==> config.mk <==
export PLATFORM = ihp-sg13g2
export DESIGN_NAME = hazard_stall_ctrl
export DESIGN_NICKNAME = d
export VERILOG_FILES = /design/src/rtl/hazard_stall_ctrl.sv
export SDC_FILE = /design/constraint.sdc
export NUM_CORES = 1
export LEC_CHECK = 0
export ABC_CLOCK_PERIOD_IN_PS = 2150
export BUFFER_PORTS_ARGS = -buffer_cell sg13g2_buf_2
export CAP_MARGIN = 20
export CORE_UTILIZATION = 55
export DETAILED_ROUTE_END_ITERATION = 10
export PLACE_DENSITY = 0.81
export SYNTH_ARGS = -nofsm -noshare
export SYNTH_HDL_FRONTEND = slang
export SYNTH_SLANG_ARGS = --single-unit
==> constraint.sdc <==
create_clock -name clk -period 2.15 [get_ports clk]
set_clock_uncertainty 0.15 [all_clocks]
set_input_delay 0.3225 -clock clk [delete_from_list [all_inputs] [get_ports clk]]
set_output_delay 0.3225 -clock clk [all_outputs]
set_load 0.03 [all_outputs]
==> src/rtl/hazard_stall_ctrl.sv <==
// Hazard and stall controller for the IF/ID/EX front end.
// Produces freeze/flush/bubble controls from registered state plus same-cycle pipeline inputs:
// data hazards (load-use, or any RAW without forwarding), taken-branch flush sequences and
// whole-pipe freezes while data memory is busy.
module hazard_stall_ctrl #(
  parameter int unsigned REG_W     = 4,
  parameter int unsigned FLUSH_CYC = 1,
  parameter int unsigned MAX_WAIT  = 64
) (
  input  logic             clk,
  input  logic             rst,
  input  logic [REG_W-1:0] src1,
  input  logic [REG_W-1:0] src2,
  input  logic             two_src,
  input  logic             exe_wb_en,
  input  logic [REG_W-1:0] exe_dest,
  input  logic             exe_mem_r_en,
  input  logic             mem_wb_en,
  input  logic [REG_W-1:0] mem_dest,
  input  logic             forward_en,
  input  logic             branch_taken,
  input  logic             mem_req,
  input  logic             mem_ready,
  output logic             freeze_if,
  output logic             flush_if,
  output logic             bubble_id,
  output logic             freeze_all,
  output logic             mem_timeout,
  output logic [31:0]      stall_cycles
);

  localparam int unsigned WaitW  = $clog2(MAX_WAIT + 1);
  localparam int unsigned FlushW = $clog2(FLUSH_CYC + 1);

  localparam logic [WaitW-1:0]  MaxWait     = WaitW'(MAX_WAIT);
  localparam logic [FlushW-1:0] FlushReload = FlushW'(FLUSH_CYC - 1);
  // A single-cycle flush is fully handled in the branch cycle itself.
  localparam bit                FlushMulti  = (FLUSH_CYC > 1);

  typedef enum logic [1:0] {StRun, StMemWait, StFlush} state_e;

  state_e            state_q, state_d;
  logic [FlushW-1:0] flush_cnt_q, flush_cnt_d;
  logic [WaitW-1:0]  wait_cnt_q, wait_cnt_d;
  logic              timeout_q, timeout_d;
  logic [31:0]       stall_q, stall_d;

  logic hz_exe, hz_mem, data_hz, mem_stall, count_wait;
  logic freeze_if_raw, flush_if_raw, bubble_id_raw, freeze_all_raw;

  // RAW hazard detection against the EXE and MEM stage destinations.
  always_comb begin
    hz_exe    = exe_wb_en & ((src1 == exe_dest) | (two_src & (src2 == exe_dest)));
    hz_mem    = mem_wb_en & ((src1 == mem_dest) | (two_src & (src2 == mem_dest)));
    data_hz   = forward_en ? (hz_exe & exe_mem_r_en) : (hz_exe | hz_mem);
    mem_stall = mem_req & ~mem_ready;
  end

  // Next-state and raw control decode; priority in RUN is memory stall > branch > data hazard.
  always_comb begin
    state_d        = state_q;
    flush_cnt_d    = flush_cnt_q;
    wait_cnt_d     = wait_cnt_q;
    timeout_d      = timeout_q;
    count_wait     = 1'b0;
    freeze_if_raw  = 1'b0;
    flush_if_raw   = 1'b0;
    bubble_id_raw  = 1'b0;
    freeze_all_raw = 1'b0;

    unique case (state_q)
      StRun: begin
        if (mem_stall) begin
          freeze_all_raw = 1'b1;
          freeze_if_raw  = 1'b1;
          wait_cnt_d     = WaitW'(1);
          count_wait     = 1'b1;
          state_d        = StMemWait;
        end else if (branch_taken) begin
          flush_if_raw  = 1'b1;
          bubble_id_raw = 1'b1;
          if (FlushMulti) begin
            flush_cnt_d = FlushReload;
            state_d     = StFlush;
          end
        end else if (data_hz) begin
          freeze_if_raw = 1'b1;
          bubble_id_raw = 1'b1;
        end
      end

      StMemWait: begin
        if (mem_ready) begin
          wait_cnt_d = '0;
          state_d    = StRun;
        end else begin
          freeze_all_raw = 1'b1;
          freeze_if_raw  = 1'b1;
          count_wait     = 1'b1;
          if (wait_cnt_q < MaxWait) begin
            wait_cnt_d = wait_cnt_q + 1'b1;
          end
        end
      end

      StFlush: begin
        flush_if_raw = 1'b1;
        if (mem_stall) begin
          // Pipe is frozen, so the flush sequence simply pauses.
          freeze_all_raw = 1'b1;
        end else if (branch_taken) begin
          flush_cnt_d = FlushReload;
          if (!FlushMulti) begin
            state_d = StRun;
          end
        end else if (flush_cnt_q <= FlushW'(1)) begin
          flush_cnt_d = '0;
          state_d     = StRun;
        end else begin
          flush_cnt_d = flush_cnt_q - 1'b1;
        end
      end

      default: begin
        state_d = StRun;
      end
    endcase

    if (count_wait && (wait_cnt_d == MaxWait)) begin
      timeout_d = 1'b1;
    end
  end

  // Controls are forced low while reset is asserted.
  always_comb begin
    freeze_if  = rst & freeze_if_raw;
    flush_if   = rst & flush_if_raw;
    bubble_id  = rst & bubble_id_raw;
    freeze_all = rst & freeze_all_raw;
    stall_d    = (freeze_if && (stall_q != 32'hFFFF_FFFF)) ? stall_q + 32'd1 : stall_q;
  end

  assign mem_timeout  = timeout_q;
  assign stall_cycles = stall_q;

  // State and counter registers with synchronous active-low reset.
  always_ff @(posedge clk) begin
    if (!rst) begin
      state_q     <= StRun;
      flush_cnt_q <= '0;
      wait_cnt_q  <= '0;
      timeout_q   <= 1'b0;
      stall_q     <= '0;
    end else begin
      state_q     <= state_d;
      flush_cnt_q <= flush_cnt_d;
      wait_cnt_q  <= wait_cnt_d;
      timeout_q   <= timeout_d;
      stall_q     <= stall_d;
    end
  end

endmodule

Word level (Yosys, flattened, before mapping):

Index checks and enable logic that the tools add are counted.

* bits in registers: 42
* input port bits: 26
* output and inout port bits: 37

* $add $sub $neg: 2
* $lt $le $gt $ge: 1
* equality and inequality tests: 11
* mux-type cells: 23
* bitwise gates (word level): 14
* reductions and logical operators: 5

Operators by type and width (number)
* 32-bit by 1-bit adder with 32-bit output, second input constant: 1
* 32-bit inequality test, second input constant: 1
* 7-bit 2-to-1 mux: 3
* 4-bit == test: 4
* 7-bit case mux with 2 select lines: 1
* 1-bit 2-to-1 mux: 11
* 1-bit AND: 10
* 1-bit case mux with 2 select lines: 4
* 7-bit by 1-bit adder with 7-bit output, second input constant: 1
* 7-bit == test, second input constant: 1
* 7-bit less-than comparator, second input constant: 1
* 2-bit 2-to-1 mux: 3
* 2-bit inequality test, second input constant: 3
* 2-bit case mux with 3 select lines: 1
* 1-bit bitwise OR: 3
* 3-bit AND reduction: 1
* 2-bit by 1-bit == test with 1-bit output, second input constant: 1
* 2-bit == test, second input constant: 1
* 1-bit logical AND: 2
* 2-bit zero test: 1
* 2-bit OR reduction: 1
* 1-bit inverter: 1

Depth between registers and ports, before layout:

Gate-level depths: netlist of the first run.

* depth in word-level cells: 12
* mapped depth: 9
* gate-level depth less buffers: 8

Least setup slack after synthesis of the first run:

Ideal clock, no wire load.

* kind: reg-to-reg
* from: reg stall_q[0], in the netlist stall_cycles[0]
* to: reg stall_q[9], in the netlist stall_cycles[9]
* library setup time: 0.126 ns
* data arrival time: 1.628 ns
* required time: 1.874 ns
* slack: 0.246 ns
* cell stages (with the launch flop): 10
* path buffers: 2
* path through: dfrbpq_1 -> nand4_1 -> nor4_2 -> and3_2 -> nand4_1 -> buf_4 -> o21ai_1 -> buf_8 -> or3_1 -> a21oi_2

* longest elaborated chain between the ends: 2

RTL lines
* start, declared: RTL line 46 `logic [31:0] stall_q, stall_d;`
* start signal, assigned: RTL line 159 `stall_q <= stall_d;`
* parallel branches: the longest is 2 deep, another holds 32-bit by 1-bit adder with 32-bit output

Parallel ways; which one is timed is not known.
A chain may end at the register's enable or synchronous reset.

Final worst setup path of the first run:

* from: reg stall_q[5], in the netlist stall_cycles[5]
* to: reg stall_q[2], in the netlist stall_cycles[2]

* longest elaborated chain between the ends: 2

RTL lines
* 32-bit inequality test: RTL line 140 `stall_d = (freeze_if && (stall_q != 32'hFFFF_FFFF)) ? stall_q + 32'd1 : stall_q;`
* 1-bit logical AND: RTL line 140

No other way between the ends.

==> results of run 1 <==
cells by family (layout without fill, tap and decap cells):
logic type | Yosys count | in the layout | share of synthesized area [%]
DFF | 41 | 41 | 42.86
xor gates and xnor gates | 13 | 13 | 4.027
and+or+nand+nor | 146 | 146 | 31.36
muxes | 1 | 1 | 0.3872
other | 1 | 41 | 0.1549
buffers and inverters | 26 | 113 | 4.685
AOI/OAI and AO/OA | 81 | 81 | 16.53
layout make-up:
type | count | area (µm²) | area share [%]
clock buffers | 9 | 130.6 | 2.278
clock inverters | 7 | 38.10 | 0.6646
inverters | 10 | 54.43 | 0.9494
multi-input cells | 241 | 2451 | 42.75
flip-flops and latches | 41 | 2009 | 35.03
tie cells | 41 | 297.6 | 5.190
repair buffers | 87 | 753.0 | 13.13
worst max-delay path by stage:
stage,start,end
after floorplan,stall_cycles[0],stall_cycles[9]
after global placement,src1[0],stall_cycles[20]
after detailed placement,src1[0],stall_cycles[1]
after CTS,stall_cycles[5],stall_cycles[2]
after global routing,stall_cycles[5],stall_cycles[3]
final,stall_cycles[5],stall_cycles[2]
state kept, by name, summed over array words and instances (netlist names):
name	flops
stall_cycles	32
wait_cnt_q	7
mem_timeout	1
state_q	1
critical path: cells and delay by family (launching register included):
| kind | cells | cell delay, ps |
|---|---|---|
| buffers and inverters | 2 | 350 |
| flip-flops | 1 | 240 |
| AND/OR/NAND/NOR | 5 | 900 |
| AO/OA/AOI/OAI | 2 | 160 |
cell usage after synthesis (all sizes together):
master  instances  area (µm²)
dfrbpq         41        2009
o21ai          38       344.7
a21oi          33       310.3
or3            24       304.8
nor2           21       152.4
nand3          17       154.2
buf            16       165.1
nand2          16       116.1
nor3           12       108.9
nand4          11       119.8
inv            10       54.43
nor2b          10       90.72
xor2           10       145.2
and2            9       81.65
a22oi           7       75.94
nor4            7       97.98
and4            6       87.09
and3            5       63.50
a221oi          3       43.55
or4             3       43.55
xnor2           3       43.55
nand2b          2       18.14
or2             2       18.14
mux2            1       18.14
nand3b          1       12.70
tiehi           1       7.258
layer usage:
metal | vias up | share of wire (%) | global-route usage (%)
Metal5 | - | 0 | 0
Metal4 | 0 | 2.0 | 0
Metal3 | 37 | 40 | 11.75
Metal2 | 1119 | 58 | 22.34
Metal1 | 1366 | - | -
where the power goes:
part / internal (W) / switching (W)
registers: 0.00103 / 0.00000372
logic: 0.0000432 / 0.0000686
clock network: 0.000164 / 0.000179
stage by stage:
stage               instances  total power [W]  util, %  hold WS, ps
floorplan                 349         0.001117        -        163.7
finish                    436         0.001492    68.94        127.7
global route              436         0.001554    68.94        106.4
global placement          420         0.001159    66.91        123.0
CTS                       436         0.001504    68.94        109.0
detailed placement        420         0.001162    66.91        139.0
==> qor.yml, run 1 <==
pre_cts_slack_ps: 118.0
drv_cap: 0
syn-mean-instance-area_um2: 15.17
hold_viol: 0
min_path_type: "input pin to flop"
yosysWarnings: 1
synthCells: 309
synthToLayoutAreaGrowth_pct: 22.34
reg2reg_to: "stall_cycles[2]"
antenna_found_initial: 0
path_clk_slew_ps: 50
drtPass1Iterations: 4
wl_metal2_um: 5311
io_pins: 63
syn_area_um2: 4687
totalWireLength_um: 9216
r2r_setup_slack_ps: 210
leakage_nw: 180.3
relSlewSlack_pct: 88.07
nets: 457
fp.dieW_um: 127.3
cts_tree: "built"
routed-wl-metal3_um: 3719
grt-ovfl-total: 0
remaining_drc_errors: 0
vias: 2522
place_congestion: 0.5004
clock_sinks: 41
wl_metal4_um: 186
irDropWorstVdd_mv: 2.014
worstPathCellList: "nand4_1 > nor4_2 > and3_2 > nand4_1 > buf_1 > buf_1 > nand3_1 > o21ai_1 > a21oi_1"
final_cell_mix: "buf_2 (63), dfrbpq_1 (41), tiehi (41)"
worst_setup_path_start_kind: "flop"
die_area_um2: 16210
r2r_cells: 9
timing.critical_path.to_type: "flop"
grt_pass1_vias: 2576
p_per_area_nw_per_um2: 260.3
core_um2: 8317
clockBufferDepth: 2
h-tree-depth: 3
drive_above_1_share_pct: 17.89
grt_pass1_wl_um: 15180
critPathMaxFanout: 8
status: "completed"
fin_crit_sh_pct: 90.17
rsz0062_at_grt: "false"
critPathSlowestCell: "dfrbpq_1"
post-cts-setup-buffer-count: 0
drv_fanout: 0
portBuffers: 62
nFillCells: 446
final_common_cell: "buf_2"
post_drt_wl_per_cell_um: 21.14
floorplan.initialDensity_pct: 56.35
dieHeight_um: 127.3
fin_setup_tns_ps: 0
vias_per_cell: 5.784
insertion_delay_ps: 220
antenna_left: 0
ys_ff_latch: 41
cp.required_ps: 2090
fin_ws_ps: 211.3
drt-initial-drc-count: 133
yosysUniqueCellTypes: 32
max_stage_delay_ps: 240
grt_use_total_pct: 8.199
n_antenna_cell: 0
setup_viol_count_final: 0
final_cell_area_um2: 5734
hpwl_um: 7410
cts_resized: 0
period_needed_ps: 1939
place_area_um2: 5565
hold_end: "state_q[0]"
min-delay-start: "mem_ready"
arrival_ps: 1880
num_rows: 24
tightest_slew_ps: 299.1
ys_seq_area_share_pct: 42.86
drv_slew: 0
ctsHoldBuffers: 0
fmax_mhz: 515.8
holdPathStages: 2
critPathKind: "flop to flop"
root_buffer: "buf_4"
numCtsBuffers: 9
rr_startpoint: "stall_cycles[5]"
grt_max_degree: 9
tap_cells: 0
Power figures use the tool's default switching activity.
==> run 2: changes to the inputs <==
Settings changed: CORE_MARGIN set to 18, SKIP_LAST_GASP set to 1.
==> run 2 against run 1 <==
  * Via count fell by 1.3%
  * Setup slack gained 6.2 ps
  * Sequential cell count is the same
  * Core utilization is 0.15 points lower
  * Critical path type is now input pin to output pin
==> qor.yml, run 2 (synthesis results as in run 1) <==
post_drt_wl_per_cell_um: 21.06
final_cell_area_um2: 5721
irDropWorstVdd_mv: 1.777
h-tree-depth: 3
grt_use_total_pct: 8.022
worstPathCellList: "buf_2 > xor2_1 > nor3_1 > a22oi_1 > a221oi_1 > nor2_1 > inv_1 > buf_2"
cpMostUsedCell: "buf_2"
leakage_nw: 186.1
drv_cap: 0
largest_register_ffs: 32
ctsHoldBuffers: 0
synthToLayoutAreaGrowth_pct: 22.07
cts_resized: 0
relSlewSlack_pct: 87.84
drv_fanout: 0
post-cts-setup-buffer-count: 0
hold_viol: 0
pre_cts_slack_ps: 115.5
fin_setup_tns_ps: 0
final_cell_mix: "buf_2 (64), dfrbpq_1 (41), tiehi (41)"
n_antenna_cell: 0
critPathKind: "input pin to output pin"
tightest_slew_ps: 305.0
drtPass1Iterations: 4
fmax_mhz: 517.4
drive_above_1_share_pct: 18.48
fin_crit_sh_pct: 89.89
setup_viol_count_final: 0
dieHeight_um: 128.3
place_congestion: 0.4940
num_rows: 24
clockBufferDepth: 2
root_buffer: "buf_4"
worst_setup_path_start_kind: "input pin"
fp.dieW_um: 128.3
fin_ws_ps: 217.4
period_needed_ps: 1933
grt_pass1_wl_um: 14810
final_common_cell: "buf_2"
rsz0062_at_grt: "false"
cts_tree: "built"
insertion_delay_ps: 230
core_um2: 8317
totalWireLength_um: 9119
path_clk_slew_ps: 40
place_area_um2: 5552
portBuffers: 62
grt-ovfl-total: 0
fin_cells: 433
vias_per_cell: 5.746
arrival_ps: 1460
status: "completed"
critPathSlowestCell: "a221oi_1"
min_path_type: "input pin to flop"
nets: 454
grt_max_degree: 9
io_pins: 63
floorplan.initialDensity_pct: 56.35
critPathMaxFanout: 7
timing.critical_path.to_type: "output pin"
drv_slew: 0
max_stage_delay_ps: 230
nFillCells: 431
regArea_um2: 2009
antenna_left: 0
die_area_um2: 16460
remaining_drc_errors: 0
p_per_area_nw_per_um2: 260.3
numCtsBuffers: 9
hpwl_um: 7392
grt_pass1_vias: 2518
vias: 2488
dp_cells: 417
drt-initial-drc-count: 140
antenna_found_initial: 0
cp.required_ps: 1680
multiInputGateArea_um2: 2451
tap_cells: 0
clock_sinks: 41
run 2: cell types whose count changed in the layout (fill, tap and decap cells not counted):
cell / change
buf_1: -5
buf_2: +1
buf_4: +1
run 2: metrics by stage:
stage          hold WS [ps]  util [%]  power [W]
5_1_grt               100.8     68.78   0.001543
4_1_cts               112.0     68.78   0.001497
2_1_floorplan         163.7         -   0.001117
3_5_place_dp          124.3     66.75   0.001161
3_3_place_gp          122.6     66.75   0.001157
6_report              114.7     68.78   0.001489
run 2: area by class of cell:
class                      count  area share [%]
clock buffer                   9           2.284
clock inverter                 7          0.6660
inverter                      10          0.9515
multi-input combinational    241           42.85
sequential                    41           35.11
tie                           41           5.201
timing repair buffer          84           12.94
run 2: path summary, 6_finish.rpt:
kind / start / endpoint / slack [ps] / cells past startpoint
worst max register to register: stall_cycles[5] / stall_cycles[3] / 250 / 9
worst max-delay path: src1[2] / freeze_if / 220 / 8
worst min register to register: mem_timeout / mem_timeout / 130 / 2
worst min-delay path: mem_ready / state_q[0] / 110 / 2
run 2: metal layers:
metal | wire [µm] | GRT usage [%] | vias to the layer above
Metal2 | 5389 | 22.37 | 1095
Metal5 | 0 | 0 | -
Metal3 | 3539 | 11.12 | 37
Metal4 | 190 | 0 | 0
Metal1 | - | - | 1356
run 2: worst max-delay path, delay by kind of cell:
kind                      cells  cell delay, ps
and+or+nand+nor               2             350
AOI/OAI and AO/OA             2             360
xor gates and xnor gates      1             110
buffers and inverters         3             310
run 2: where the power goes:
part           switching [W]  internal (W)
logic              0.0000661     0.0000427
registers         0.00000517       0.00103
clock network       0.000177      0.000163
total               0.000248       0.00124
==> run 3: changes to the inputs <==
==> constraint.sdc (replaced) <==
create_clock -name clk -period 2.15 [get_ports clk]
set_clock_uncertainty 0.15 [all_clocks]
set_input_delay 0 -clock clk [delete_from_list [all_inputs] [get_ports clk]]
set_output_delay 0 -clock clk [all_outputs]
set_load 0.03 [all_outputs]
==> run 3 against run 2 <==
  * Global-route usage rose by 0.39 points
  * Worst hold slack got worse by 95 ps
  * Critical endpoint is now stall_cycles[10]
  * Clock power rose by 3%
  * Register-to-register slack barely moved
  * Critical path type is now flop to flop
  * Routed wire length rose by 4.3%
==> qor.yml, run 3 (synthesis results as in run 1) <==
core_um2: 8317
cts_resized: 0
drv_cap: 0
numCtsBuffers: 9
dieHeight_um: 128.3
reg2reg_to: "stall_cycles[10]"
num_rows: 24
drv_fanout: 0
setup_viol_count_final: 0
tap_cells: 0
vias: 2557
n_antenna_cell: 0
rsz0062_at_grt: "false"
holdPathStages: 5
drv_slew: 0
status: "completed"
fp.dieW_um: 128.3
post_drt_wl_per_cell_um: 21.82
floorplan.initialDensity_pct: 56.35
critPathKind: "flop to flop"
r2r_setup_slack_ps: 260
hpwl_um: 7586
clock_sinks: 41
die_area_um2: 16460
final_cell_area_um2: 5753
antenna_left: 0
tightest_slew_ps: 259.4
place_congestion: 0.4943
p_per_area_nw_per_um2: 261.1
grt_pass1_wl_um: 15490
io_pins: 63
grt_pass1_vias: 2560
min-delay-start: "mem_req"
relSlewSlack_pct: 89.65
path_clk_slew_ps: 50
root_buffer: "buf_4"
hold_end: "wait_cnt_q[0]"
fin_crit_sh_pct: 87.71
largest_register_ffs: 32
vias_per_cell: 5.865
r2r_cells: 9
antenna_found_initial: 0
fmax_mhz: 530.3
critPathMaxFanout: 8
p_sw_share_pct: 17.29
nFillCells: 429
grt_use_total_pct: 8.408
rr_startpoint: "stall_cycles[5]"
grt-ovfl-total: 0
p_switching_w: 0.0002598
irDropWorstVdd_mv: 3.003
timing.critical_path.to_type: "flop"
synthToLayoutAreaGrowth_pct: 22.76
drive_above_1_share_pct: 17.66
insertion_delay_ps: 230
clockBufferDepth: 2
min_path_type: "input pin to flop"
post-cts-setup-buffer-count: 0
cp-startpoint: "stall_cycles[5]"
intPower_w: 0.001242
arrival_ps: 1850
period_needed_ps: 1886
fin_setup_tns_ps: 0
drt-initial-drc-count: 165
h-tree-depth: 3
combPwrFrac_pct: 7.5
cp.required_ps: 2110
final_common_cell: "buf_2"
pwr-share-clk_pct: 23.3
final_cell_mix: "buf_2 (63), dfrbpq_1 (41), tiehi (41)"
remaining_drc_errors: 0
worst_setup_path_start_kind: "flop"
place_area_um2: 5536
drtPass1Iterations: 4
leakage_nw: 184.5
nets: 457
ctsHoldBuffers: 3
hold_viol: 0
pwr-share-seq_pct: 69.2
portBuffers: 62
totalWireLength_um: 9512
cts_tree: "built"
grt_max_degree: 9
==> run 3: cell count changes in the layout (fill, tap and decap cells not counted) <==
cell and change:
dlygate4sd3_1 +3, buf_4 -2, buf_2 -1, buf_1 +3
==> run 3: routing by layer <==
metal   wire (µm)  share of wire [%]  GRT usage [%]
Metal2       5538                 58          23.63
Metal3       3717                 39          11.51
Metal4        245                2.6              0
Metal5         10               0.11              0
==> run 3: through the flow <==
step	hold WS, ps	total power (W)	utilization, %	setup slack [ps]	instances
2_1_floorplan	-91.28	0.001117	-	245.5	349
4_1_cts	6.975	0.001507	69.18	269.7	436
5_1_grt	37.66	0.001555	69.18	73.64	436
3_3_place_gp	18.81	0.001156	66.56	383.2	417
3_5_place_dp	34.43	0.001159	66.56	296.9	417
6_report	19.36	0.001502	69.18	264.2	436
==> run 3: how the worst max path moves through the flow <==
stage / endpoint / cells past startpoint
2_1_floorplan: stall_cycles[9] / 9
3_3_place_gp: stall_cycles[6] / 9
3_5_place_dp: stall_cycles[10] / 9
4_1_cts: stall_cycles[2] / 9
5_1_grt: stall_cycles[10] / 9
6_report: stall_cycles[10] / 9
==> run 3: critical path, cell delays in order, from the launching register on <==
cell and delay [ps]:
dfrbpq_1 230, nand4_1 200, nor4_2 190, and3_2 200, nand4_1 210, buf_2 170, buf_1 150, nand4_1 100
or3_1 100, a21oi_1 50
==> run 3: area by class of cell <==
class	count	area [µm²]	share of cell area (%)
Inverter	10	54.43	0.9461
Sequential cell	41	2009	34.91
Clock inverter	7	38.10	0.6623
Multi-Input combinational cell	241	2451	42.60
Timing Repair Buffer	87	772.9	13.43
Tie cell	41	297.6	5.172
Clock buffer	9	130.6	2.271
==> run 3: power groups by stage <==
stage / Sequential, W / Combinational, W / Clock, W
after floorplan: 0.00105 / 0.0000633 / 0
after global placement: 0.00105 / 0.000104 / 0
after detailed placement: 0.00105 / 0.000106 / 0
after CTS: 0.00104 / 0.000110 / 0.000359
after global routing: 0.00104 / 0.000124 / 0.000394
final: 0.00104 / 0.000113 / 0.000351
